This run uses the IHP SG13G2 PDK with a modified .lib file. The gates' delay, capacitance and power values were changed, so the results differ from those of the original IHP SG13G2. The other PDK files (.lef, .gds, wire RC) are unchanged.

$ cat src/rtl/output_load_seq.sv
// Load sequencer behind the output buffer: walks group indices,
// captures returned words and queues them in a small FWFT FIFO.
module output_load_seq #(
    parameter int NUM_GROUPS = 32,
    parameter int FIFO_DEPTH = 4
) (
    input  logic        clk_i,
    input  logic        rst_ni,
    input  logic        start_i,
    input  logic [1:0]  load_mode_i,
    output logic        load_en_o,
    output logic [5:0]  load_cnt_o,
    output logic [1:0]  load_mode_o,
    input  logic [31:0] out_buf_i,
    output logic [31:0] rdata_o,
    output logic        rvalid_o,
    input  logic        rready_i,
    output logic        busy_o,
    output logic        done_o
);

    localparam int AW = $clog2(FIFO_DEPTH);
    localparam int CW = $clog2(NUM_GROUPS + 1);

    localparam logic [5:0]    LAST_GRP = 6'(NUM_GROUPS - 1);
    localparam logic [CW-1:0] N_GRP    = CW'(NUM_GROUPS);
    localparam logic [CW-1:0] N_ONE    = CW'(1);
    localparam logic [AW+1:0] DEPTH_X  = (AW + 2)'(FIFO_DEPTH);
    localparam logic [AW:0]   DEPTH_C  = (AW + 1)'(FIFO_DEPTH);

    typedef enum logic [1:0] {
        IDLE,
        ISSUE,
        DRAIN
    } state_e;

    state_e state_q;
    state_e state_d;

    logic [1:0]    mode_q;
    logic [5:0]    icnt_q;
    logic [5:0]    cnt_q;
    logic [CW-1:0] acnt_q;
    logic          pend_q;

    logic [31:0]   mem_q [FIFO_DEPTH];
    logic [AW-1:0] wptr_q;
    logic [AW-1:0] rptr_q;
    logic [AW:0]   fcnt_q;

    logic          mode1;
    logic          start_ok;
    logic          space;
    logic          issue;
    logic          last_issue;
    logic          all_acc;
    logic          push;
    logic          pop;
    logic          full;
    logic [AW+1:0] occ;
    logic [5:0]    last_idx;
    logic [CW-1:0] n_words;

    assign mode1    = mode_q == 2'd1;
    assign start_ok = start_i && (load_mode_i != 2'd0);
    assign last_idx = mode1 ? 6'd0 : LAST_GRP;
    assign n_words  = mode1 ? N_ONE : N_GRP;

    // Words already queued plus the one still in flight from the buffer.
    assign occ   = {1'b0, fcnt_q} + {{(AW + 1){1'b0}}, pend_q};
    assign space = occ < DEPTH_X;

    assign issue      = (state_q == ISSUE) && space;
    assign last_issue = issue && (icnt_q == last_idx);
    assign all_acc    = acnt_q == n_words;

    // Mode 1 data is valid alongside the strobe; group modes lag one cycle.
    assign push = mode1 ? issue : pend_q;
    assign pop  = rvalid_o && rready_i;
    assign full = fcnt_q == DEPTH_C;

    assign rvalid_o    = fcnt_q != '0;
    assign rdata_o     = rvalid_o ? mem_q[rptr_q] : 32'd0;
    assign load_mode_o = mode_q;
    assign load_cnt_o  = issue ? icnt_q : cnt_q;

    // State register.
    always_ff @(posedge clk_i or negedge rst_ni) begin
        if (!rst_ni) begin
            state_q <= IDLE;
        end else begin
            state_q <= state_d;
        end
    end

    // Next-state logic.
    always_comb begin
        state_d = state_q;
        unique case (state_q)
            IDLE: begin
                if (start_ok) begin
                    state_d = ISSUE;
                end
            end
            ISSUE: begin
                if (last_issue) begin
                    state_d = DRAIN;
                end
            end
            DRAIN: begin
                if (all_acc) begin
                    state_d = IDLE;
                end
            end
            default: begin
                state_d = IDLE;
            end
        endcase
    end

    // Outputs decoded from the current state.
    always_comb begin
        load_en_o = 1'b0;
        busy_o    = 1'b0;
        done_o    = 1'b0;
        unique case (state_q)
            IDLE: begin
                busy_o = 1'b0;
            end
            ISSUE: begin
                busy_o    = 1'b1;
                load_en_o = space;
            end
            DRAIN: begin
                busy_o = 1'b1;
                done_o = all_acc;
            end
            default: begin
                busy_o = 1'b0;
            end
        endcase
    end

    // Mode latch plus issue and accept counters for the running sequence.
    always_ff @(posedge clk_i or negedge rst_ni) begin
        if (!rst_ni) begin
            mode_q <= 2'd0;
            icnt_q <= 6'd0;
            acnt_q <= '0;
        end else if ((state_q == IDLE) && start_ok) begin
            mode_q <= load_mode_i;
            icnt_q <= 6'd0;
            acnt_q <= '0;
        end else begin
            if (issue) begin
                icnt_q <= icnt_q + 6'd1;
            end
            if (pop && (state_q != IDLE)) begin
                acnt_q <= acnt_q + 1'b1;
            end
        end
    end

    // Last issued index and the one-cycle in-flight flag.
    always_ff @(posedge clk_i or negedge rst_ni) begin
        if (!rst_ni) begin
            cnt_q  <= 6'd0;
            pend_q <= 1'b0;
        end else begin
            if (issue) begin
                cnt_q <= icnt_q;
            end
            pend_q <= issue && !mode1;
        end
    end

    // FIFO pointers and occupancy.
    always_ff @(posedge clk_i or negedge rst_ni) begin
        if (!rst_ni) begin
            wptr_q <= '0;
            rptr_q <= '0;
            fcnt_q <= '0;
        end else begin
            if (push) begin
                wptr_q <= wptr_q + 1'b1;
            end
            if (pop) begin
                rptr_q <= rptr_q + 1'b1;
            end
            if (push && !pop) begin
                fcnt_q <= fcnt_q + 1'b1;
            end else if (!push && pop) begin
                fcnt_q <= fcnt_q - 1'b1;
            end
        end
    end

    // FIFO storage.
    always_ff @(posedge clk_i or negedge rst_ni) begin
        if (!rst_ni) begin
            for (int i = 0; i < FIFO_DEPTH; i++) begin
                mem_q[i] <= 32'd0;
            end
        end else if (push) begin
            mem_q[wptr_q] <= out_buf_i;
        end
    end

    // Issue gating must keep the FIFO from ever being written while full.
    push_when_full_a : assert property (
        @(posedge clk_i) disable iff (!rst_ni) !(push && full)
    );

endmodule

$ cat config.mk
export PLATFORM = ihp-sg13g2
export DESIGN_NAME = output_load_seq
export DESIGN_NICKNAME = d
export VERILOG_FILES = /design/src/rtl/output_load_seq.sv
export SDC_FILE = /design/constraint.sdc
export NUM_CORES = 1
export LEC_CHECK = 0
export BUFFER_PORTS_ARGS = -buffer_cell sg13g2_buf_1
export CORE_MARGIN = 25
export CORE_UTILIZATION = 45
export DETAILED_ROUTE_END_ITERATION = 10
export LIB_FILES = /design/modified/sg13g2_stdcell_typ_1p20V_25C.lib
export PLACE_DENSITY_LB_ADDON = 0.12
export SLEW_MARGIN = 10
export SYNTH_ARGS = -nofsm -noshare
export SYNTH_HDL_FRONTEND = slang
export SYNTH_SLANG_ARGS = --single-unit
$ cat constraint.sdc
create_clock -name clk_i -period 1.05 [get_ports clk_i]
set_clock_uncertainty 0.05 [all_clocks]
set_input_delay 0.21 -clock clk_i [delete_from_list [all_inputs] [get_ports clk_i]]
set_output_delay 0.21 -clock clk_i [all_outputs]
set_load 0.01 [all_outputs]
$ cat ihp-sg13g2_excerpts/config.mk
# Excerpt of ihp-sg13g2/config.mk
# The design's config.mk overrides what is set with ?=.
export DONT_USE_CELLS += \
sg13g2_lgcp_1 \
sg13g2_sighold \
sg13g2_slgcp_1 \
sg13g2_dfrbp_2
export IO_PLACER_V ?= Metal2
export IO_PLACER_H ?= Metal3
export CORE_MARGIN ?= 17.5
export PLACE_DENSITY ?= 0.65
export MIN_ROUTING_LAYER    ?= Metal2
export MAX_ROUTING_LAYER    ?= Metal5
$ cat ihp-sg13g2_excerpts/tech.lef
# Excerpt of ihp-sg13g2/lef/sg13g2_tech.lef
LAYER Metal1
  TYPE ROUTING ;
  DIRECTION HORIZONTAL ;
  PITCH 0.42 ;
  WIDTH 0.16 ;
END Metal1
LAYER Metal2
  TYPE ROUTING ;
  DIRECTION VERTICAL ;
  PITCH 0.48 ;
  WIDTH 0.20 ;
END Metal2
LAYER Metal3
  TYPE ROUTING ;
  DIRECTION HORIZONTAL ;
  PITCH 0.42 ;
  WIDTH 0.20 ;
END Metal3
LAYER Metal4
  TYPE ROUTING ;
  DIRECTION VERTICAL ;
  PITCH 0.48 ;
  WIDTH 0.20 ;
END Metal4
LAYER Metal5
  TYPE ROUTING ;
  DIRECTION HORIZONTAL ;
  PITCH 0.42 ;
  WIDTH 0.20 ;
END Metal5
# Excerpt of ihp-sg13g2/lef/sg13g2_stdcell.lef
SITE CoreSite
  CLASS CORE ;
  SIZE 0.48 BY 3.78 ;
END CoreSite
$ cat ihp-sg13g2_excerpts/setRC.tcl
# Excerpt of ihp-sg13g2/setRC.tcl
# kohm/um and pF/um, for estimates until the routed wires are extracted.
set_layer_rc -layer Metal2 -resistance 2.53519E-03 -capacitance 1.69121E-04
set_layer_rc -layer Metal3 -resistance 1.54329E-03 -capacitance 1.82832E-04
set_layer_rc -layer Metal4 -resistance 6.31424E-04 -capacitance 1.66454E-04
set_layer_rc -layer Metal5 -resistance 6.84051E-04 -capacitance 8.57431E-05
set_wire_rc -signal -resistance 2.07259E-03 -capacitance 1.73072E-04
set_wire_rc -clock -resistance 2.48603E-03 -capacitance 1.44812E-04
$ cat ihp-sg13g2_excerpts/modified/cells.lib
/* Modified .lib (not the original IHP SG13G2 values) */
/* An excerpt, not the whole library; the values are the modified ones that the flow read. It holds,
   for a selection of cell families, the type with the most instances after synthesis of run 1. Some
   cells of the worst setup path after layout of run 1 are included. Some of that path's arcs have
   their delay table, with only the index points near the path's slews and loads. Where several
   tables fit an arc's edges, the slowest sets its delay; tables that set no delay on this path are
   left out. Further tables are examples, with their first few index points only. Everything else is
   left out. */
/* /design/modified/sg13g2_stdcell_typ_1p20V_25C.lib (modified) */
library (sg13g2_stdcell_typ_1p20V_25C) {
  delay_model : table_lookup;
  capacitive_load_unit (1,pf);
  leakage_power_unit : "1pW";
  time_unit : "1ns";
  voltage_unit : "1V";
  input_threshold_pct_fall : 50;
  input_threshold_pct_rise : 50;
  nom_voltage : 1.2;
  output_threshold_pct_fall : 50;
  output_threshold_pct_rise : 50;
  slew_lower_threshold_pct_fall : 20;
  slew_lower_threshold_pct_rise : 20;
  slew_upper_threshold_pct_fall : 80;
  slew_upper_threshold_pct_rise : 80;
  power_lut_template (POWER_7x7ds1) {
    variable_1 : input_transition_time;
    variable_2 : total_output_net_capacitance;
  }
  lu_table_template (TIMING_DELAY_7x7ds1) {
    variable_1 : input_net_transition;
    variable_2 : total_output_net_capacitance;
  }
  power_lut_template (passive_POWER_7x1ds1) {
    variable_1 : input_transition_time;
  }
  cell (sg13g2_a22oi_1) {
    area : 10.8486;
    cell_leakage_power : 124.979;
    pin (Y) {
      direction : "output";
      function : "!((A1*A2)+(B1*B2))";
      timing () {
        related_pin : "A1";
        timing_sense : negative_unate;
        timing_type : combinational;
        cell_rise (TIMING_DELAY_7x7ds1) {
          index_1 ("0.0186, 0.0966");
          index_2 ("0.001, 0.0234");
          values ( \
            "0.0292007, 0.100197", \
            "0.0442951, 0.118182" \
          );
        }
      }
    }
    pin (A1) {
      direction : "input";
      capacitance : 0.00360019;
      rise_capacitance : 0.00357346;
      fall_capacitance : 0.00362691;
    }
    pin (A2) {
      direction : "input";
      capacitance : 0.003591;
      rise_capacitance : 0.00365059;
      fall_capacitance : 0.00353142;
    }
    pin (B1) {
      direction : "input";
      capacitance : 0.00352393;
      rise_capacitance : 0.00368306;
      fall_capacitance : 0.00336481;
    }
    pin (B2) {
      direction : "input";
      capacitance : 0.00349785;
      rise_capacitance : 0.0035714;
      fall_capacitance : 0.00342432;
    }
  }
  cell (sg13g2_and3_1) {
    area : 12.7008;
    cell_leakage_power : 153.995;
    pin (X) {
      direction : "output";
      function : "(A*B*C)";
      timing () {
        related_pin : "C";
        timing_sense : positive_unate;
        timing_type : combinational;
        cell_fall (TIMING_DELAY_7x7ds1) {
          index_1 ("0.0186, 0.0966");
          index_2 ("0.001, 0.0234, 0.039");
          values ( \
            "0.0504611, 0.0932998, 0.119112", \
            "0.0785465, 0.12191, 0.147822" \
          );
        }
      }
    }
    pin (A) {
      direction : "input";
      capacitance : 0.00253572;
      rise_capacitance : 0.0025286;
      fall_capacitance : 0.00254283;
    }
    pin (B) {
      direction : "input";
      capacitance : 0.00251441;
      rise_capacitance : 0.00255653;
      fall_capacitance : 0.00247229;
    }
    pin (C) {
      direction : "input";
      capacitance : 0.00252248;
      rise_capacitance : 0.00257661;
      fall_capacitance : 0.00246835;
    }
  }
  cell (sg13g2_buf_1) {
    area : 7.2576;
    cell_leakage_power : 150.031;
    pin (X) {
      direction : "output";
      function : "A";
    }
    pin (A) {
      direction : "input";
      capacitance : 0.0024671;
      rise_capacitance : 0.00249908;
      fall_capacitance : 0.00243511;
    }
  }
  cell (sg13g2_buf_2) {
    area : 9.072;
    pin (X) {
      direction : "output";
      function : "A";
      timing () {
        related_pin : "A";
        timing_sense : positive_unate;
        timing_type : combinational;
        cell_fall (TIMING_DELAY_7x7ds1) {
          index_1 ("0.0186, 0.0966, 0.174");
          index_2 ("0.001, 0.0468");
          values ( \
            "0.053722, 0.10786", \
            "0.0856493, 0.140931", \
            "0.10664, 0.163598" \
          );
        }
      }
    }
    pin (A) {
      direction : "input";
      capacitance : 0.00285499;
      rise_capacitance : 0.00290267;
      fall_capacitance : 0.00280732;
    }
  }
  cell (sg13g2_dfrbpq_1) {
    area : 48.9888;
    cell_leakage_power : 760.669;
    pin (Q) {
      direction : "output";
      function : "IQ";
    }
    pin (CLK) {
      direction : "input";
      capacitance : 0.00396064;
      rise_capacitance : 0.00424617;
      fall_capacitance : 0.00362752;
      internal_power () {
        rise_power (passive_POWER_7x1ds1) {
          index_1 ("0.0186, 0.0966, 0.174");
          values ( \
            "0.0152446, 0.0147115, 0.0147479" \
          );
        }
      }
    }
    pin (D) {
      direction : "input";
      capacitance : 0.00203006;
      rise_capacitance : 0.00201563;
      fall_capacitance : 0.0020445;
    }
    pin (RESET_B) {
      direction : "input";
      capacitance : 0.00727392;
      rise_capacitance : 0.00728812;
      fall_capacitance : 0.00726208;
    }
    ff (IQ,IQN) {
      clear : "RESET_B'";
      clocked_on : "CLK";
      next_state : "D";
    }
  }
  cell (sg13g2_dfrbpq_2) {
    area : 50.8032;
    pin (Q) {
      direction : "output";
      function : "IQ";
      timing () {
        related_pin : "CLK";
        timing_sense : non_unate;
        timing_type : rising_edge;
        cell_fall (TIMING_DELAY_7x7ds1) {
          index_1 ("0.0186, 0.0966");
          index_2 ("0.001, 0.0468, 0.078");
          values ( \
            "0.118425, 0.16271, 0.187602", \
            "0.145105, 0.189339, 0.214257" \
          );
        }
      }
    }
    pin (CLK) {
      direction : "input";
      capacitance : 0.00397406;
      rise_capacitance : 0.00426007;
      fall_capacitance : 0.00364037;
    }
    pin (D) {
      direction : "input";
      capacitance : 0.00203529;
      rise_capacitance : 0.00202106;
      fall_capacitance : 0.00204953;
    }
    pin (RESET_B) {
      direction : "input";
      capacitance : 0.00733693;
      rise_capacitance : 0.00735174;
      fall_capacitance : 0.00732459;
    }
    ff (IQ,IQN) {
      clear : "RESET_B'";
      clocked_on : "CLK";
      next_state : "D";
    }
  }
  cell (sg13g2_inv_1) {
    area : 5.4432;
    cell_leakage_power : 70.5636;
    pin (Y) {
      direction : "output";
      function : "!(A)";
      timing () {
        related_pin : "A";
        timing_sense : negative_unate;
        timing_type : combinational;
        cell_rise (TIMING_DELAY_7x7ds1) {
          index_1 ("0.0186, 0.0966");
          index_2 ("0.001, 0.0234, 0.039");
          values ( \
            "0.0137783, 0.0568809, 0.0858518", \
            "0.0266884, 0.0853439, 0.115469" \
          );
        }
      }
    }
    pin (A) {
      direction : "input";
      capacitance : 0.00398576;
      rise_capacitance : 0.00405769;
      fall_capacitance : 0.00391384;
    }
  }
  cell (sg13g2_mux2_1) {
    area : 18.144;
    cell_leakage_power : 408.923;
    pin (X) {
      direction : "output";
      function : "(!S*A0)+(S*A1)";
      timing () {
        related_pin : "S";
        timing_sense : negative_unate;
        timing_type : combinational;
        when : "(A0 * !A1)";
        cell_fall (TIMING_DELAY_7x7ds1) {
          index_1 ("0.0186, 0.0966, 0.174");
          index_2 ("0.001, 0.0234");
          values ( \
            "0.110886, 0.163747", \
            "0.137594, 0.190398", \
            "0.154613, 0.207322" \
          );
        }
      }
      internal_power () {
        related_pin : "S";
        rise_power (POWER_7x7ds1) {
          index_1 ("0.0186, 0.0966, 0.174");
          index_2 ("0.001, 0.0234");
          values ( \
            "0.00835063, 0.00870078", \
            "0.0082666, 0.00859899", \
            "0.00823789, 0.00850515" \
          );
        }
      }
    }
    pin (A0) {
      direction : "input";
      capacitance : 0.00322544;
      rise_capacitance : 0.00327469;
      fall_capacitance : 0.00317617;
    }
    pin (A1) {
      direction : "input";
      capacitance : 0.00334615;
      rise_capacitance : 0.0033952;
      fall_capacitance : 0.00329709;
    }
    pin (S) {
      direction : "input";
      capacitance : 0.00585836;
      rise_capacitance : 0.00591204;
      fall_capacitance : 0.00580467;
    }
  }
  cell (sg13g2_nand2_1) {
    area : 7.2576;
    cell_leakage_power : 69.0588;
    pin (Y) {
      direction : "output";
      function : "!(A*B)";
      timing () {
        related_pin : "A";
        timing_sense : negative_unate;
        timing_type : combinational;
        cell_rise (TIMING_DELAY_7x7ds1) {
          index_1 ("0.0186, 0.0966");
          index_2 ("0.001, 0.0234, 0.039");
          values ( \
            "0.0199918, 0.0764371, 0.114484", \
            "0.0384609, 0.113971, 0.153376" \
          );
        }
      }
    }
    pin (A) {
      direction : "input";
      capacitance : 0.00300137;
      rise_capacitance : 0.00304475;
      fall_capacitance : 0.00295799;
    }
    pin (B) {
      direction : "input";
      capacitance : 0.00309724;
      rise_capacitance : 0.00321987;
      fall_capacitance : 0.00297461;
    }
  }
  cell (sg13g2_nor2b_1) {
    area : 9.072;
    cell_leakage_power : 170.638;
    pin (Y) {
      direction : "output";
      function : "!(A+!B_N)";
      internal_power () {
        related_pin : "B_N";
        rise_power (POWER_7x7ds1) {
          index_1 ("0.0186, 0.0966, 0.174");
          index_2 ("0.001, 0.0234");
          values ( \
            "0.0059812, 0.00621048", \
            "0.00584463, 0.00613811", \
            "0.00579891, 0.00606847" \
          );
        }
      }
    }
    pin (A) {
      direction : "input";
      capacitance : 0.00385899;
      rise_capacitance : 0.00395654;
      fall_capacitance : 0.00376145;
    }
    pin (B_N) {
      direction : "input";
      capacitance : 0.00299103;
      rise_capacitance : 0.00303089;
      fall_capacitance : 0.00295118;
    }
  }
  cell (sg13g2_nor3_2) {
    area : 16.3296;
    pin (Y) {
      direction : "output";
      function : "!(A+B+C)";
      timing () {
        related_pin : "B";
        timing_sense : negative_unate;
        timing_type : combinational;
        cell_rise (TIMING_DELAY_7x7ds1) {
          index_1 ("0.0186, 0.0966, 0.174");
          index_2 ("0.001, 0.0468");
          values ( \
            "0.0433473, 0.180495", \
            "0.0597932, 0.199987", \
            "0.0695493, 0.217532" \
          );
        }
      }
    }
    pin (A) {
      direction : "input";
      capacitance : 0.00760279;
      rise_capacitance : 0.00751596;
      fall_capacitance : 0.00768962;
    }
    pin (B) {
      direction : "input";
      capacitance : 0.00759238;
      rise_capacitance : 0.0075902;
      fall_capacitance : 0.00759454;
    }
    pin (C) {
      direction : "input";
      capacitance : 0.00735484;
      rise_capacitance : 0.00758096;
      fall_capacitance : 0.00712871;
    }
  }
  cell (sg13g2_o21ai_1) {
    area : 9.072;
    cell_leakage_power : 187.427;
    pin (Y) {
      direction : "output";
      function : "!((A1+A2)*B1)";
      timing () {
        related_pin : "A1";
        timing_sense : negative_unate;
        timing_type : combinational;
        cell_rise (TIMING_DELAY_7x7ds1) {
          index_1 ("0.0186, 0.0966, 0.174");
          index_2 ("0.001, 0.0234");
          values ( \
            "0.0407733, 0.136412", \
            "0.0581625, 0.15618", \
            "0.0694692, 0.173097" \
          );
        }
      }
    }
    pin (A1) {
      direction : "input";
      capacitance : 0.00394471;
      rise_capacitance : 0.00405309;
      fall_capacitance : 0.00383634;
    }
    pin (A2) {
      direction : "input";
      capacitance : 0.0039085;
      rise_capacitance : 0.00412722;
      fall_capacitance : 0.00368978;
    }
    pin (B1) {
      direction : "input";
      capacitance : 0.00375527;
      rise_capacitance : 0.00386056;
      fall_capacitance : 0.00364998;
    }
  }
  cell (sg13g2_or4_1) {
    area : 14.5152;
    cell_leakage_power : 196.092;
    pin (X) {
      direction : "output";
      function : "(A+B+C+D)";
      timing () {
        related_pin : "A";
        timing_sense : positive_unate;
        timing_type : combinational;
        cell_rise (TIMING_DELAY_7x7ds1) {
          index_1 ("0.0186, 0.0966");
          index_2 ("0.001, 0.0234, 0.039");
          values ( \
            "0.036477, 0.0740831, 0.097943", \
            "0.0597402, 0.0972637, 0.121132" \
          );
        }
      }
    }
    pin (A) {
      direction : "input";
      capacitance : 0.00364887;
      rise_capacitance : 0.00366744;
      fall_capacitance : 0.0036303;
    }
    pin (B) {
      direction : "input";
      capacitance : 0.00352098;
      rise_capacitance : 0.00357047;
      fall_capacitance : 0.0034715;
    }
    pin (C) {
      direction : "input";
      capacitance : 0.00347479;
      rise_capacitance : 0.00354667;
      fall_capacitance : 0.00340292;
    }
    pin (D) {
      direction : "input";
      capacitance : 0.00335903;
      rise_capacitance : 0.00350606;
      fall_capacitance : 0.00321199;
    }
  }
  cell (sg13g2_xor2_1) {
    area : 14.5152;
    cell_leakage_power : 184.817;
    pin (X) {
      direction : "output";
      function : "(A^B)";
      timing () {
        related_pin : "A";
        timing_sense : non_unate;
        timing_type : combinational;
        cell_rise (TIMING_DELAY_7x7ds1) {
          index_1 ("0.0186, 0.0966, 0.174");
          index_2 ("0.001, 0.0234, 0.039");
          values ( \
            "0.0463937, 0.150627, 0.222016", \
            "0.0689983, 0.176776, 0.248397", \
            "0.0828315, 0.198788, 0.271009" \
          );
        }
      }
    }
    pin (A) {
      direction : "input";
      capacitance : 0.00637725;
      rise_capacitance : 0.00645315;
      fall_capacitance : 0.00630134;
    }
    pin (B) {
      direction : "input";
      capacitance : 0.00570053;
      rise_capacitance : 0.00579061;
      fall_capacitance : 0.00561044;
    }
  }
}
(results with the modified .lib)
Yosys cells after proc, flatten, opt, wreduce, memory -nomap -nowiden
Index checks and enable logic that the tools add are counted.
{"block": "op_classes", "n_reduce_logical": 22, "eq_ne": 8, "bitwise_logic": 2, "mux": 24, "magnitude_cmp": 4, "addsub": 7}
{"op": "bitwise mux 128 bit", "count": 1}
{"op": "two-way mux 32 bit", "count": 4}
{"op": "binary-select mux 32 bit (select 2 bit)", "count": 1}
{"op": "demux 32 bit (select 2 bit)", "count": 1}
{"op": "two-way mux 6 bit", "count": 6}
{"op": "adder 6 x 1 -> 6 bit, second input constant", "count": 2}
{"op": "logical AND 1 bit", "count": 10}
{"op": "nonzero test 2 bit", "count": 5}
{"op": "== test 6 x 5 -> 1 bit", "count": 1}
{"op": "== test 6 bit", "count": 1}
{"op": "greater-or-equal comparator 3 bit, second input constant", "count": 2}
{"op": "two-way mux 2 bit", "count": 3}
{"op": "two-way mux 3 bit", "count": 2}
{"op": "!= test 2 bit, second input constant", "count": 3}
{"op": "NOT 2 -> 3 bit", "count": 2}
{"op": "one-hot mux 2 bit (3 select lines)", "count": 1}
{"op": "two-way mux 5 bit", "count": 1}
{"op": "adder 2 x 1 -> 2 bit, second input constant", "count": 2}
{"op": "adder 3 x 1 -> 4 bit", "count": 1}
{"op": "== test 2 x 1 -> 1 bit, second input constant", "count": 2}
{"op": "< comparator 4 x 3 -> 1 bit, second input constant", "count": 1}
{"op": "two-way mux 1 bit", "count": 4}
{"op": "adder 3 x 1 -> 3 bit, second input constant", "count": 1}
{"op": "logical NOT 1 bit", "count": 3}
{"op": "7 further kinds", "count": 7}
{"block": "word_totals", "inputBits": 38, "ff_bits": 158}

Depth between registers and ports, before layout
Gate-level depths: netlist of run 1.
{"block": "logic_depth", "word_depth": 8, "ltp_mapped": 8, "ltp_nobuf": 5}

Worst setup path after synthesis of run 1
OpenSTA, ideal clock, no wires.
{"block": "synth_timing", "path_type": "register -> output", "start": "register rptr_q[0]", "end": "output rdata_o[10]", "arrival_ps": 819, "required_ps": 790, "slack_ps": -29, "n_path_buf": 2, "path_stages_with_launch": 5, "cell_sequence": "dfrbpq_1 > buf_1 > buf_2 > mux4_1 > nor2b_1"}
{"block": "synth_via", "elab_chain_len": 5}
{"element": "start, declared", "line": "48", "source": "logic [AW-1:0] rptr_q;"}
{"element": "start signal, assigned", "line": "188", "source": "rptr_q <= rptr_q + 1'b1;"}
{"element": "NOT 2 -> 3 bit (implied by the code)", "line": "83", "source": "assign rdata_o = rvalid_o ? mem_q[rptr_q] : 32'd0;"}
{"element": "binary-select mux 32 bit (select 2 bit)", "line": "83"}
{"element": "two-way mux 32 bit (implied by the code) (2 in series)", "line": "83"}
{"element": "two-way mux 32 bit", "line": "83"}
{"element": "end, declared", "line": "15", "source": "output logic [31:0] rdata_o,"}
Every way passes these cells. The select of a mux whose other input is x is not followed.

Worst setup path after layout of run 1
{"block": "layout_timing", "start": "register fcnt_q[1]", "end": "output load_cnt_o[5]"}
{"block": "layout_via", "elab_chain_len": 4}
{"element": "start, declared", "line": "49", "source": "logic [AW:0] fcnt_q;"}
{"element": "start signal, assigned", "line": "191", "source": "fcnt_q <= fcnt_q + 1'b1;"}
{"element": "start signal, assigned", "line": "193", "source": "fcnt_q <= fcnt_q - 1'b1;"}
{"element": "adder 3 x 1 -> 4 bit", "line": "70", "source": "assign occ = {1'b0, fcnt_q} + {{(AW + 1){1'b0}}, pend_q};"}
{"element": "< comparator 4 x 3 -> 1 bit", "line": "71", "source": "assign space = occ < DEPTH_X;"}
{"element": "logical AND 1 bit", "line": "73", "source": "assign issue = (state_q == ISSUE) && space;"}
{"element": "two-way mux 6 bit"}
{"element": "end, declared", "line": "12", "source": "output logic [5:0] load_cnt_o,"}
Every way passes these cells.

Cells and area after synthesis of run 1, for the excerpt's cell types
{"cell_type": "dfrbpq_1", "count": 158, "area_um2": 7740.2}
{"cell_type": "mux2_1", "count": 137, "area_um2": 2485.7}
{"cell_type": "nor2b_1", "count": 37, "area_um2": 335.7}
{"cell_type": "buf_1", "count": 13, "area_um2": 94.3}
{"cell_type": "o21ai_1", "count": 10, "area_um2": 90.7}
{"cell_type": "nand2_1", "count": 9, "area_um2": 65.3}
{"cell_type": "inv_1", "count": 9, "area_um2": 49.0}
{"cell_type": "xor2_1", "count": 8, "area_um2": 116.1}
{"cell_type": "buf_2", "count": 8, "area_um2": 72.6}
{"cell_type": "nor3_2", "count": 4, "area_um2": 65.3}
{"cell_type": "and3_1", "count": 4, "area_um2": 50.8}
{"cell_type": "or4_1", "count": 2, "area_um2": 29.0}
{"cell_type": "a22oi_1", "count": 2, "area_um2": 21.7}
{"cell_type": "other types (16)", "count": 88, "area_um2": 1926.9}
{"cell_type": "all cells", "count": 489, "area_um2": 13143.4}

Slew, load and delay along the final worst setup path of run 1
Extracted parasitics: loads include the wires, and delays are computed at the effective capacitance, not at the whole load.
{"block": "layout_launch", "path_type": "register -> output", "launch_clk_at_ns": 0.3308}
{"cell_type": "dfrbpq_2", "arc": "CLK to Q", "edge_in_out": "rise to fall", "wire_delay_in_ns": 0.0000, "input_slew_ns": 0.0244, "output_load_pF": 0.0209, "cell_delay_ns": 0.1396}
{"cell_type": "and3_1", "arc": "C to X", "edge_in_out": "fall to fall", "wire_delay_in_ns": 0.0001, "input_slew_ns": 0.0317, "output_load_pF": 0.0097, "cell_delay_ns": 0.0718}
{"cell_type": "nor3_2", "arc": "B to Y", "edge_in_out": "fall to rise", "wire_delay_in_ns": 0.0001, "input_slew_ns": 0.0300, "output_load_pF": 0.0141, "cell_delay_ns": 0.0850}
{"cell_type": "buf_8", "arc": "A to X", "edge_in_out": "rise to rise", "wire_delay_in_ns": 0.0001, "input_slew_ns": 0.0814, "output_load_pF": 0.0343, "cell_delay_ns": 0.0873}
{"cell_type": "buf_16", "arc": "A to X", "edge_in_out": "rise to rise", "wire_delay_in_ns": 0.0008, "input_slew_ns": 0.0283, "output_load_pF": 0.0428, "cell_delay_ns": 0.0606}
{"cell_type": "mux2_1", "arc": "S to X", "edge_in_out": "rise to fall", "wire_delay_in_ns": 0.0004, "input_slew_ns": 0.0216, "output_load_pF": 0.0094, "cell_delay_ns": 0.1316}
{"cell_type": "buf_2", "arc": "A to X", "edge_in_out": "fall to fall", "wire_delay_in_ns": 0.0001, "input_slew_ns": 0.0417, "output_load_pF": 0.0151, "cell_delay_ns": 0.0799}
{"block": "layout_path_end", "arrival_ns": 0.9884, "required_ns": 0.7900, "slack_ns": -0.1984}

(results with the modified .lib)
==> results of run 1 <==
-- synth_stat cells (3+ instances only) --
cell,instances
buf_2,8
nor3_1,3
nor2b_1,37
nor4_1,4
nor3_2,4
nand2b_1,4
and3_1,4
xnor2_1,7
mux4_1,32
mux2_1,137
buf_1,13
o21ai_1,10
nor2_1,14
inv_1,9
nand2_1,9
xor2_1,8
buf_8,10
dfrbpq_1,158
nand3_1,3
-- stage by stage --
step / util (%) / TNS, ns / instances / setup slack [ns] / instance area [µm²]
3_5_place_dp: 51.4 / 0 / 626 / 0.0517 / 14600
4_1_cts: 60.2 / -22.77 / 719 / -0.227 / 17100
2_1_floorplan: - / -1.45 / 489 / -0.0292 / 13100
5_1_grt: 63.3 / -21.24 / 743 / -0.260 / 17900
3_3_place_gp: 51.4 / 0 / 626 / 0.0749 / 14600
6_report: 63.3 / -10.12 / 743 / -0.198 / 17900
-- worst paths after layout --
kind                                                 start                      to  depth (start not counted)
worst max-delay path                 fcnt_q[1]$_DFFE_PN0P_           load_cnt_o[5]                          6
worst min-delay path                          out_buf_i[7]  mem_q[103]$_DFFE_PN0P_                          2
worst max register to register  load_mode_o[1]$_DFFE_PN0P_  state_q[1]$_DFFE_PN0P_                         15
worst min register to register          cnt_q[0]$_DFF_PN0_      cnt_q[0]$_DFF_PN0_                          2
max in group asynchronous                           rst_ni  mem_q[106]$_DFFE_PN0P_                          3
min in group asynchronous                           rst_ni   mem_q[91]$_DFFE_PN0P_                          2
-- state kept, by name, summed over array words and instances, names as in the netlist --
name,cells
state_q,2
wptr_q,2
pend_q,1
mem_q,128
cnt_q,6
fcnt_q,3
rptr_q,2
load_mode_o,2
icnt_q,6
acnt_q,6
-- metal layers --
layer   track usage [%]  vias up  routed length (µm)
Metal3             11.2       40               11300
Metal2             16.1     2208               13100
Metal5                0        -                   0
Metal4                0        0                 165
Metal1                -     2428                   -
-- kinds of logic after synthesis --
| family | share of synthesized area, % |
|---|---|
| AO/OA/AOI/OAI | 1.06 |
| XOR/XNOR | 1.66 |
| buffers and inverters | 3.55 |
| flip-flops | 58.9 |
| multiplexers | 28.2 |
| AND/OR/NAND/NOR | 6.65 |
-- placed cells by master (no fill, tap or decap), types with 2 or more instances in the layout --
cell and instances:
buf_1 86, dfrbpq_2 6, buf_16 40, nor2b_1 24, nor2_1 13, mux4_1 32
nand2b_2 2, buf_8 76, o21ai_1 10, or4_1 2, and2_1 2, dlygate4sd3_1 11
nor3_1 2, nor2b_2 13, nor3_2 5, nand2_1 8, mux2_1 137, inv_1 8
and3_1 4, nor4_1 4, a22oi_1 2, nand2b_1 3, buf_2 64, nand3b_1 2
xnor2_1 7, nand3_1 3, buf_4 9, dfrbpq_1 152, xor2_1 8, nand4_1 2
-- timing repair --
action	CTS	global route
hold endpoints to repair	14	8
setup endpoints to repair	42	176
pin swaps	2	8
setup buffers	35	28
resized for setup	98	72
hold buffers	7	4
-- power by group --
group / internal (mW) / switching (mW) / total [mW]
clock: 6.42 / 2.34 / 8.76
sequential: 17.0 / 1.16 / 18.2
combinational: 10.4 / 4.80 / 15.2
-- layout make-up --
type | count | area (µm²)
Sequential cell | 158 | 7750
Clock buffer | 51 | 1530
Multi-Input combinational cell | 290 | 5010
Fill cell | 1293 | 10400
Inverter | 9 | 54.4
Timing Repair Buffer | 235 | 3590
==> results.md, run 1 <==
* Cell taking the most area after synthesis: dfrbpq_1
* Seq cells post-synth at 158
* Failing checks: fanout limit, setup timing
* Post-DP HPWL at 17,100 µm
* CTS Sinks at 158
* WP data arrival at 0.99 ns
* I/O Buffers at 81
* Synth area leaders: dfrbpq_1 59%, mux2_1 19%, mux4_1 9.3%
* Syn Nets at 527
* Final WS setup at -0.198 ns
* Vias at 4,676
* Startpoint types: flip-flop
* CTS max path bufs at 3
* Grt ovf at 0
* Die W at 221 µm
* Delay-heaviest family, CP: buffers and inverters
* Cell area power density at 2350 nW/µm²
* Final setup viols at 153
* Drt pass-1 iters at 4
* Pins over their fanout limit at 1
* CTS clk-pin slew, worst paths at 0.03 ns
* Die Ht at 221 µm
* Leakage at 1400 nW
* Slew Limit Fails at 0
* Post-synthesis sequential area ratio at 58.9%
* Slowest stage delay, CP at 0.14 ns
* Largest net degree at the start of global routing at 17
* Antenna Cells at 0
* Avg WL per Cell at 33.0 µm
* Setup CP Type: reg2out
* Worst R2R Setup Slack at -0.15 ns
* Max Cap Viol at 0
* I/O pins at 82
* Number of global-route vias before repair at 5,267
* Tap Cells at 0
* Synth top area share at 58.9%
* Crit-path max FO at 7
* Initial DRC count at 226
* Min Tclk post-route at 1.25 ns
* Critical Path Slowest Stage Cell: dfrbpq_2
* # DRC at 0
* CTS tree: built
* Area Growth Syn to Fin at 36.4%
* Post-Syn Area at 13,100 µm²
* Initial Util at 46.4%
* Mapped Avg Cell Area at 26.9 µm²
* CTS buffer count at 49
* WP buf/inv at 3
* CP endpoint kind: output pin
* Synth Flop Type: dfrbpq_1
* Post-layout nets at 781
* Critical path data required time at 0.79 ns
* Post-synth cell types at 29
* H-tree lvl count at 5
* HP Class: in2reg
* VDD IR max at 45.8 mV
* Power Total at 42.2 mW
* GPL Wtd Cong at 0.526
* RSZ-0062 raised after global routing: true
* Final ANT Viol Nets at 0
* Clock Latency Late Sink at 0.33 ns
* Final period util at 119%
* CTS root buf: buf_8
* Worst-margin pin slew at 0.361 ns
* Final hold vios at 0
* Vias per Instance at 6.29
* Hold WS at 0.0172 ns
* Initial antenna violation count at 0
* Cells after Synth at 489
* Global-route wire length before repair at 37,300 µm
* FP Rows at 44
* FMAX at 0.801 GHz
* WL final at 24,500 µm
* Crit path cell chain: and3_1, nor3_2, buf_8, buf_16, mux2_1, buf_2
* Core Region at 28,300 µm²
* Share of layout cells above drive strength 1 at 29.6%
* Max_slew headroom at 85.6%
* Synth warn at 1
* DIE AREA at 48,800 µm²
* Gr usage total at 6.72%
* Status: finished, violations left
No activity file was read; power rests on OpenSTA's default activity.
==> run 2, diff against run 1 <==
REMOVE_ABC_BUFFERS = 1   (was unset)
(results with the modified .lib)
==> run 2 against run 1 <==
The run still ends with fanout limit, setup timing unresolved. Total power up 2.3%. Count of clock-buffer cells in the layout unchanged. Sequential share of layout area fell by 0.28 points. Setup slack worse by 0.015 ns. Final cell count shrank 1.2%. First-iteration DRC count shrank 43%. Critical endpoint is now load_cnt_o[2]. Largest cell class unchanged. Largest power group unchanged.
==> results.md, run 2 (synthesis results as in run 1) <==
* H-tree lvl count at 5
* Number of global-route vias before repair at 5,254
* GPL Wtd Cong at 0.511
* Switch share at 19.5%
* Pins over their fanout limit at 1
* CTS root buf: buf_8
* Final setup viols at 170
* Finished Cell Area at 18,000 µm²
* I/O Buffers at 81
* Setup TNS at -13.49 ns
* Drt pass-1 iters at 4
* Wire length on Metal3 at 11,200 µm
* WL final at 24,200 µm
* Initial DRC count at 128
* Gr usage total at 6.74%
* Clk pwr share at 20.4%
* Area after DPL at 14,700 µm²
* Failing checks: fanout limit, setup timing
* Part of the power in combinational logic at 37.4%
* FMAX at 0.792 GHz
* Pint at 34.7 mW
* Avg WL per Cell at 33.0 µm
* RSZ-0062 raised after global routing: true
* Max Cap Viol at 0
* Commonest cells after routing, fill and taps aside: 153 x dfrbpq_1, 137 x mux2_1, 92 x buf_1
* Slew Limit Fails at 0
* Final WS setup at -0.213 ns
* HP Class: in2reg
* Post-DP HPWL at 16,700 µm
* Share of layout cells above drive strength 1 at 30.1%
* WP data arrival at 1.00 ns
* CTS tree: built
* Reg area at 7750 µm²
* Sw power at 8.40 mW
* Global-route wire length before repair at 37,500 µm
* Worst-margin pin slew at 0.250 ns
* CTS max path bufs at 3
* Metal4 Wirelength at 99 µm
* I/O pins at 82
* CP endpoint kind: output pin
* Most common cell after layout, fill and taps aside: dfrbpq_1
* Filler instances at 1,249
* Max_slew headroom at 90.0%
* Metal2 Wirelength at 12,900 µm
* Leakage at 1420 nW
* Largest register FFs at 128
* Grt ovf at 0
* Die Ht at 221 µm
* Clock Latency Late Sink at 0.33 ns
* Status: finished, violations left
* Die W at 221 µm
* Final ANT Viol Nets at 0
* VDD IR max at 12.4 mV
* Top reg by flops: mem_q
* Multi-input logic area at 5050 µm²
* Initial antenna violation count at 0
* Final hold vios at 0
* DIE AREA at 48,800 µm²
* Vias at 4,570
* Min Tclk post-route at 1.26 ns
* Setup CP Type: reg2out
* Antenna Cells at 0
* Critical path data required time at 0.79 ns
* Initial Util at 46.4%
* FP Rows at 44
* Vias per Instance at 6.23
* Post-layout nets at 772
* Area Growth Syn to Fin at 37.3%
* CTS clk-pin slew, worst paths at 0.02 ns
* Crit-path max FO at 5
* Final period util at 120%
* # DRC at 0
* Core Region at 28,300 µm²
* CTS Sinks at 158
* Largest net degree at the start of global routing at 17
* Cell area power density at 2390 nW/µm²
* Startpoint types: flip-flop
* CTS buffer count at 49
* Flop pwr share at 42.2%
* Tap Cells at 0
-- run 2: worst max-delay path, stage by stage, from the launching register on --
cell,delay [ns]
dfrbpq_1,0.12
nand2b_2,0.10
nor3_2,0.09
buf_8,0.09
buf_16,0.06
mux2_1,0.13
buf_2,0.08
-- run 2: final timing paths --
path                                        startpoint                    end  slack [ns]  cells past startpoint
worst max-delay path            state_q[1]$_DFFE_PN0P_          load_cnt_o[2]       -0.21                      6
worst min-delay path                     out_buf_i[24]  mem_q[88]$_DFFE_PN0P_        0.02                      2
worst max register to register  state_q[1]$_DFFE_PN0P_  mem_q[52]$_DFFE_PN0P_       -0.09                     10
worst min register to register      cnt_q[0]$_DFF_PN0_     cnt_q[0]$_DFF_PN0_        0.17                      2
max in group asynchronous                       rst_ni  mem_q[21]$_DFFE_PN0P_        0.57                      4
min in group asynchronous                       rst_ni  mem_q[80]$_DFFE_PN0P_        0.09                      2
-- run 2: power groups by stage --
| stage | registers, mW | clock network [mW] | logic, mW |
|---|---|---|---|
| floorplan | 18.3 | 0 | 6.65 |
| global placement | 18.2 | 0 | 11.1 |
| detailed placement | 18.3 | 0 | 11.2 |
| CTS | 18.2 | 8.86 | 14.2 |
| global route | 18.4 | 9.13 | 17.0 |
| finish | 18.2 | 8.79 | 16.1 |
-- run 2: repair_timing --
action                                  in CTS  in global routing
setup buffers                               34                 26
gates resized for setup                    100                 62
endpoints found under the hold margin        6                  0
gates cloned                                 0                  0
pin swaps                                    4                  8
hold buffers                                 5                  0
endpoints found under the setup margin      42                174
-- run 2: metal layers --
layer / GRT usage [%] / vias to the layer above / part of all wire (%)
Metal4: 0 / 0 / 0.41
Metal1: - / 2412 / -
Metal5: 0 / - / 0
Metal2: 16.1 / 2135 / 53
Metal3: 11.3 / 23 / 46
-- run 2: final cells by class --
cell class                      count  share of cell area [%]
Timing Repair Buffer              226                    20.3
Multi-Input combinational cell    290                    28.0
Sequential cell                   158                    42.9
Inverter                            9                   0.302
Clock buffer                       51                    8.50
-- run 2: per-stage QoR --
stage	instances	util, %	setup slack (ns)	hold slack, ns	power (mW)
after floorplan	457	-	-0.619	0.157	24.9
after global placement	626	51.7	0.0137	0.163	29.3
after detailed placement	626	51.7	-0.00148	0.163	29.5
after CTS	715	61.0	-0.246	0.000122	41.3
after global routing	734	63.7	-0.289	0.000121	44.6
final	734	63.7	-0.213	0.0213	43.1
==> run 3, diff against run 2 <==
CORE_MARGIN = 24   (was 25)
CTS_BUF_LIST = sg13g2_buf_2   (was unset)
PLACE_DENSITY = 0.69   (was unset)
PLACE_DENSITY_LB_ADDON = unset   (was 0.12)
(results with the modified .lib)
==> run 3 against run 2 <==
The run still ends with fanout limit, setup timing unresolved. Cell area shrank 5.4%. Count of clock-buffer cells in the layout fell by 2. Final cell count up 5.7%. Critical path type unchanged. Critical endpoint is now rdata_o[1]. Largest power group unchanged.
==> results.md, run 3 (synthesis results as in run 1) <==
* Slowest stage delay, CP at 0.20 ns
* Antenna Cells at 0
* Pins over their fanout limit at 1
* Largest register FFs at 128
* # DRC at 0
* Cell area power density at 2120 nW/µm²
* Finished Core Util at 60.1%
* Post-layout nets at 814
* Startpoint types: flip-flop
* Pre-CTS setup slack at 0.0328 ns
* DIE AREA at 47,900 µm²
* Initial DRC count at 295
* CTS max path bufs at 3
* Share of layout cells above drive strength 1 at 28.9%
* FP Rows at 44
* HP Class: in2async
* RSZ-0062 raised after global routing: true
* Initial Util at 46.2%
* Status: finished, violations left
* Reg2reg start: load_mode_o[1]$_DFFE_PN0P_
* Max_slew headroom at 86.3%
* Slew Limit Fails at 0
* Die Ht at 219 µm
* CTS tree: built
* Drt pass-1 iters at 4
* Min Tclk post-route at 1.32 ns
* Avg WL per Cell at 33.0 µm
* Max Cap Viol at 0
* CTS root buf: buf_2
* Failing checks: fanout limit, setup timing
* Final setup viols at 170
* Area Growth Syn to Fin at 29.9%
* Setup TNS at -19.83 ns
* WP data arrival at 1.06 ns
* Die W at 219 µm
* Clock Latency Late Sink at 0.40 ns
* Crit-path max FO at 8
* Largest net degree at the start of global routing at 17
* Final hold vios at 0
* Critical Path Slowest Stage Cell: mux4_1
* Grt ovf at 0
* WL final at 25,600 µm
* Initial antenna violation count at 0
* Final WS setup at -0.272 ns
* Most common cell after layout, fill and taps aside: dfrbpq_1
* Power Total at 36.1 mW
* Number of global-route vias before repair at 5,344
* Commonest cells after routing, fill and taps aside: 150 x dfrbpq_1, 137 x mux2_1, 123 x buf_2
* CTS Sinks at 158
* Top reg by flops: mem_q
* GPL Wtd Cong at 0.513
* CTS clk-pin slew, worst paths at 0.06 ns
* Worst R2R Setup Slack at -0.25 ns
* CTS buffer count at 49
* Post-DP HPWL at 17,500 µm
* I/O pins at 82
* Gr usage total at 6.99%
* FMAX at 0.757 GHz
* Core Region at 28,400 µm²
* Leakage at 1480 nW
* Vias per Instance at 6.32
* Tap Cells at 0
* Final period util at 126%
* Setup CP Type: reg2out
* Filler instances at 1,331
* CP endpoint kind: output pin
* Final std cells w/o fill at 776
* FF-to-FF path depth at 18
* I/O Buffers at 81
* Global-route wire length before repair at 38,500 µm
* VDD IR max at 28.9 mV
* H-tree lvl count at 5
* Worst-margin pin slew at 0.344 ns
* Crit path cell chain: buf_16, buf_1, mux4_1, nor2b_1, buf_2
* Critical path data required time at 0.79 ns
* Placed insts at 624
* Final ANT Viol Nets at 0
* Vias at 4,902
* Worst r2r dst: state_q[1]$_DFFE_PN0P_
run 3: worst max-delay path by stage:
stage                           startpoint                    end  slack [ns]  cells past startpoint
floorplan           state_q[1]$_DFFE_PN0P_  mem_q[64]$_DFFE_PN0P_       -0.62                      5
global placement     fcnt_q[1]$_DFFE_PN0P_  icnt_q[5]$_DFFE_PN0P_        0.07                      7
detailed placement   fcnt_q[1]$_DFFE_PN0P_  icnt_q[5]$_DFFE_PN0P_        0.03                      7
CTS                  rptr_q[0]$_DFFE_PN0P_            rdata_o[27]       -0.28                      5
global route         rptr_q[0]$_DFFE_PN0P_            rdata_o[12]       -0.37                      5
finish               rptr_q[0]$_DFFE_PN0P_             rdata_o[1]       -0.27                      5
run 3: stage by stage:
step | hold WS (ns) | instance area (µm²)
final | 0.0883 | 17100
after detailed placement | 0.160 | 14400
after floorplan | 0.157 | 12700
after CTS | 0.0536 | 16100
after global placement | 0.160 | 14400
after global routing | 0.0307 | 17100
run 3: where the power goes:
part / switching, mW / internal, mW
Sequential: 1.22 / 16.9
Clock: 1.72 / 1.31
Combinational: 4.81 / 10.1
Total: 7.75 / 28.4
run 3: final cells by class:
class                           instances  area, µm²  area share [%]
Inverter                                9       50.8           0.298
Clock buffer                           49        445            2.60
Multi-Input combinational cell        290       5030            29.4
Sequential cell                       158       7750            45.4
Timing Repair Buffer                  268       3790            22.2
Clock inverter                          2       10.9          0.0638
run 3: worst max-delay path, delay by kind of cell, from the launching register on:
family / cells / cell delay (ns)
buffers and inverters: 3 / 0.24
flip-flops: 1 / 0.18
multiplexers: 1 / 0.20
AND/OR/NAND/NOR: 1 / 0.05
run 3: per-layer routing:
layer	GRT usage, %	wire (µm)	vias to the layer above
Metal2	18.5	14500	2326
Metal4	0.184	729	0
Metal3	10.2	10300	90
Metal1	-	-	2486
Metal5	0	0	-
run 3: repair_timing:
item | in CTS | in global routing
pin swaps | 1 | 7
setup endpoints to repair | 42 | 177
gates resized for setup | 80 | 88
hold buffers | 35 | 0
endpoints found under the hold margin | 130 | 0
setup buffers | 41 | 31
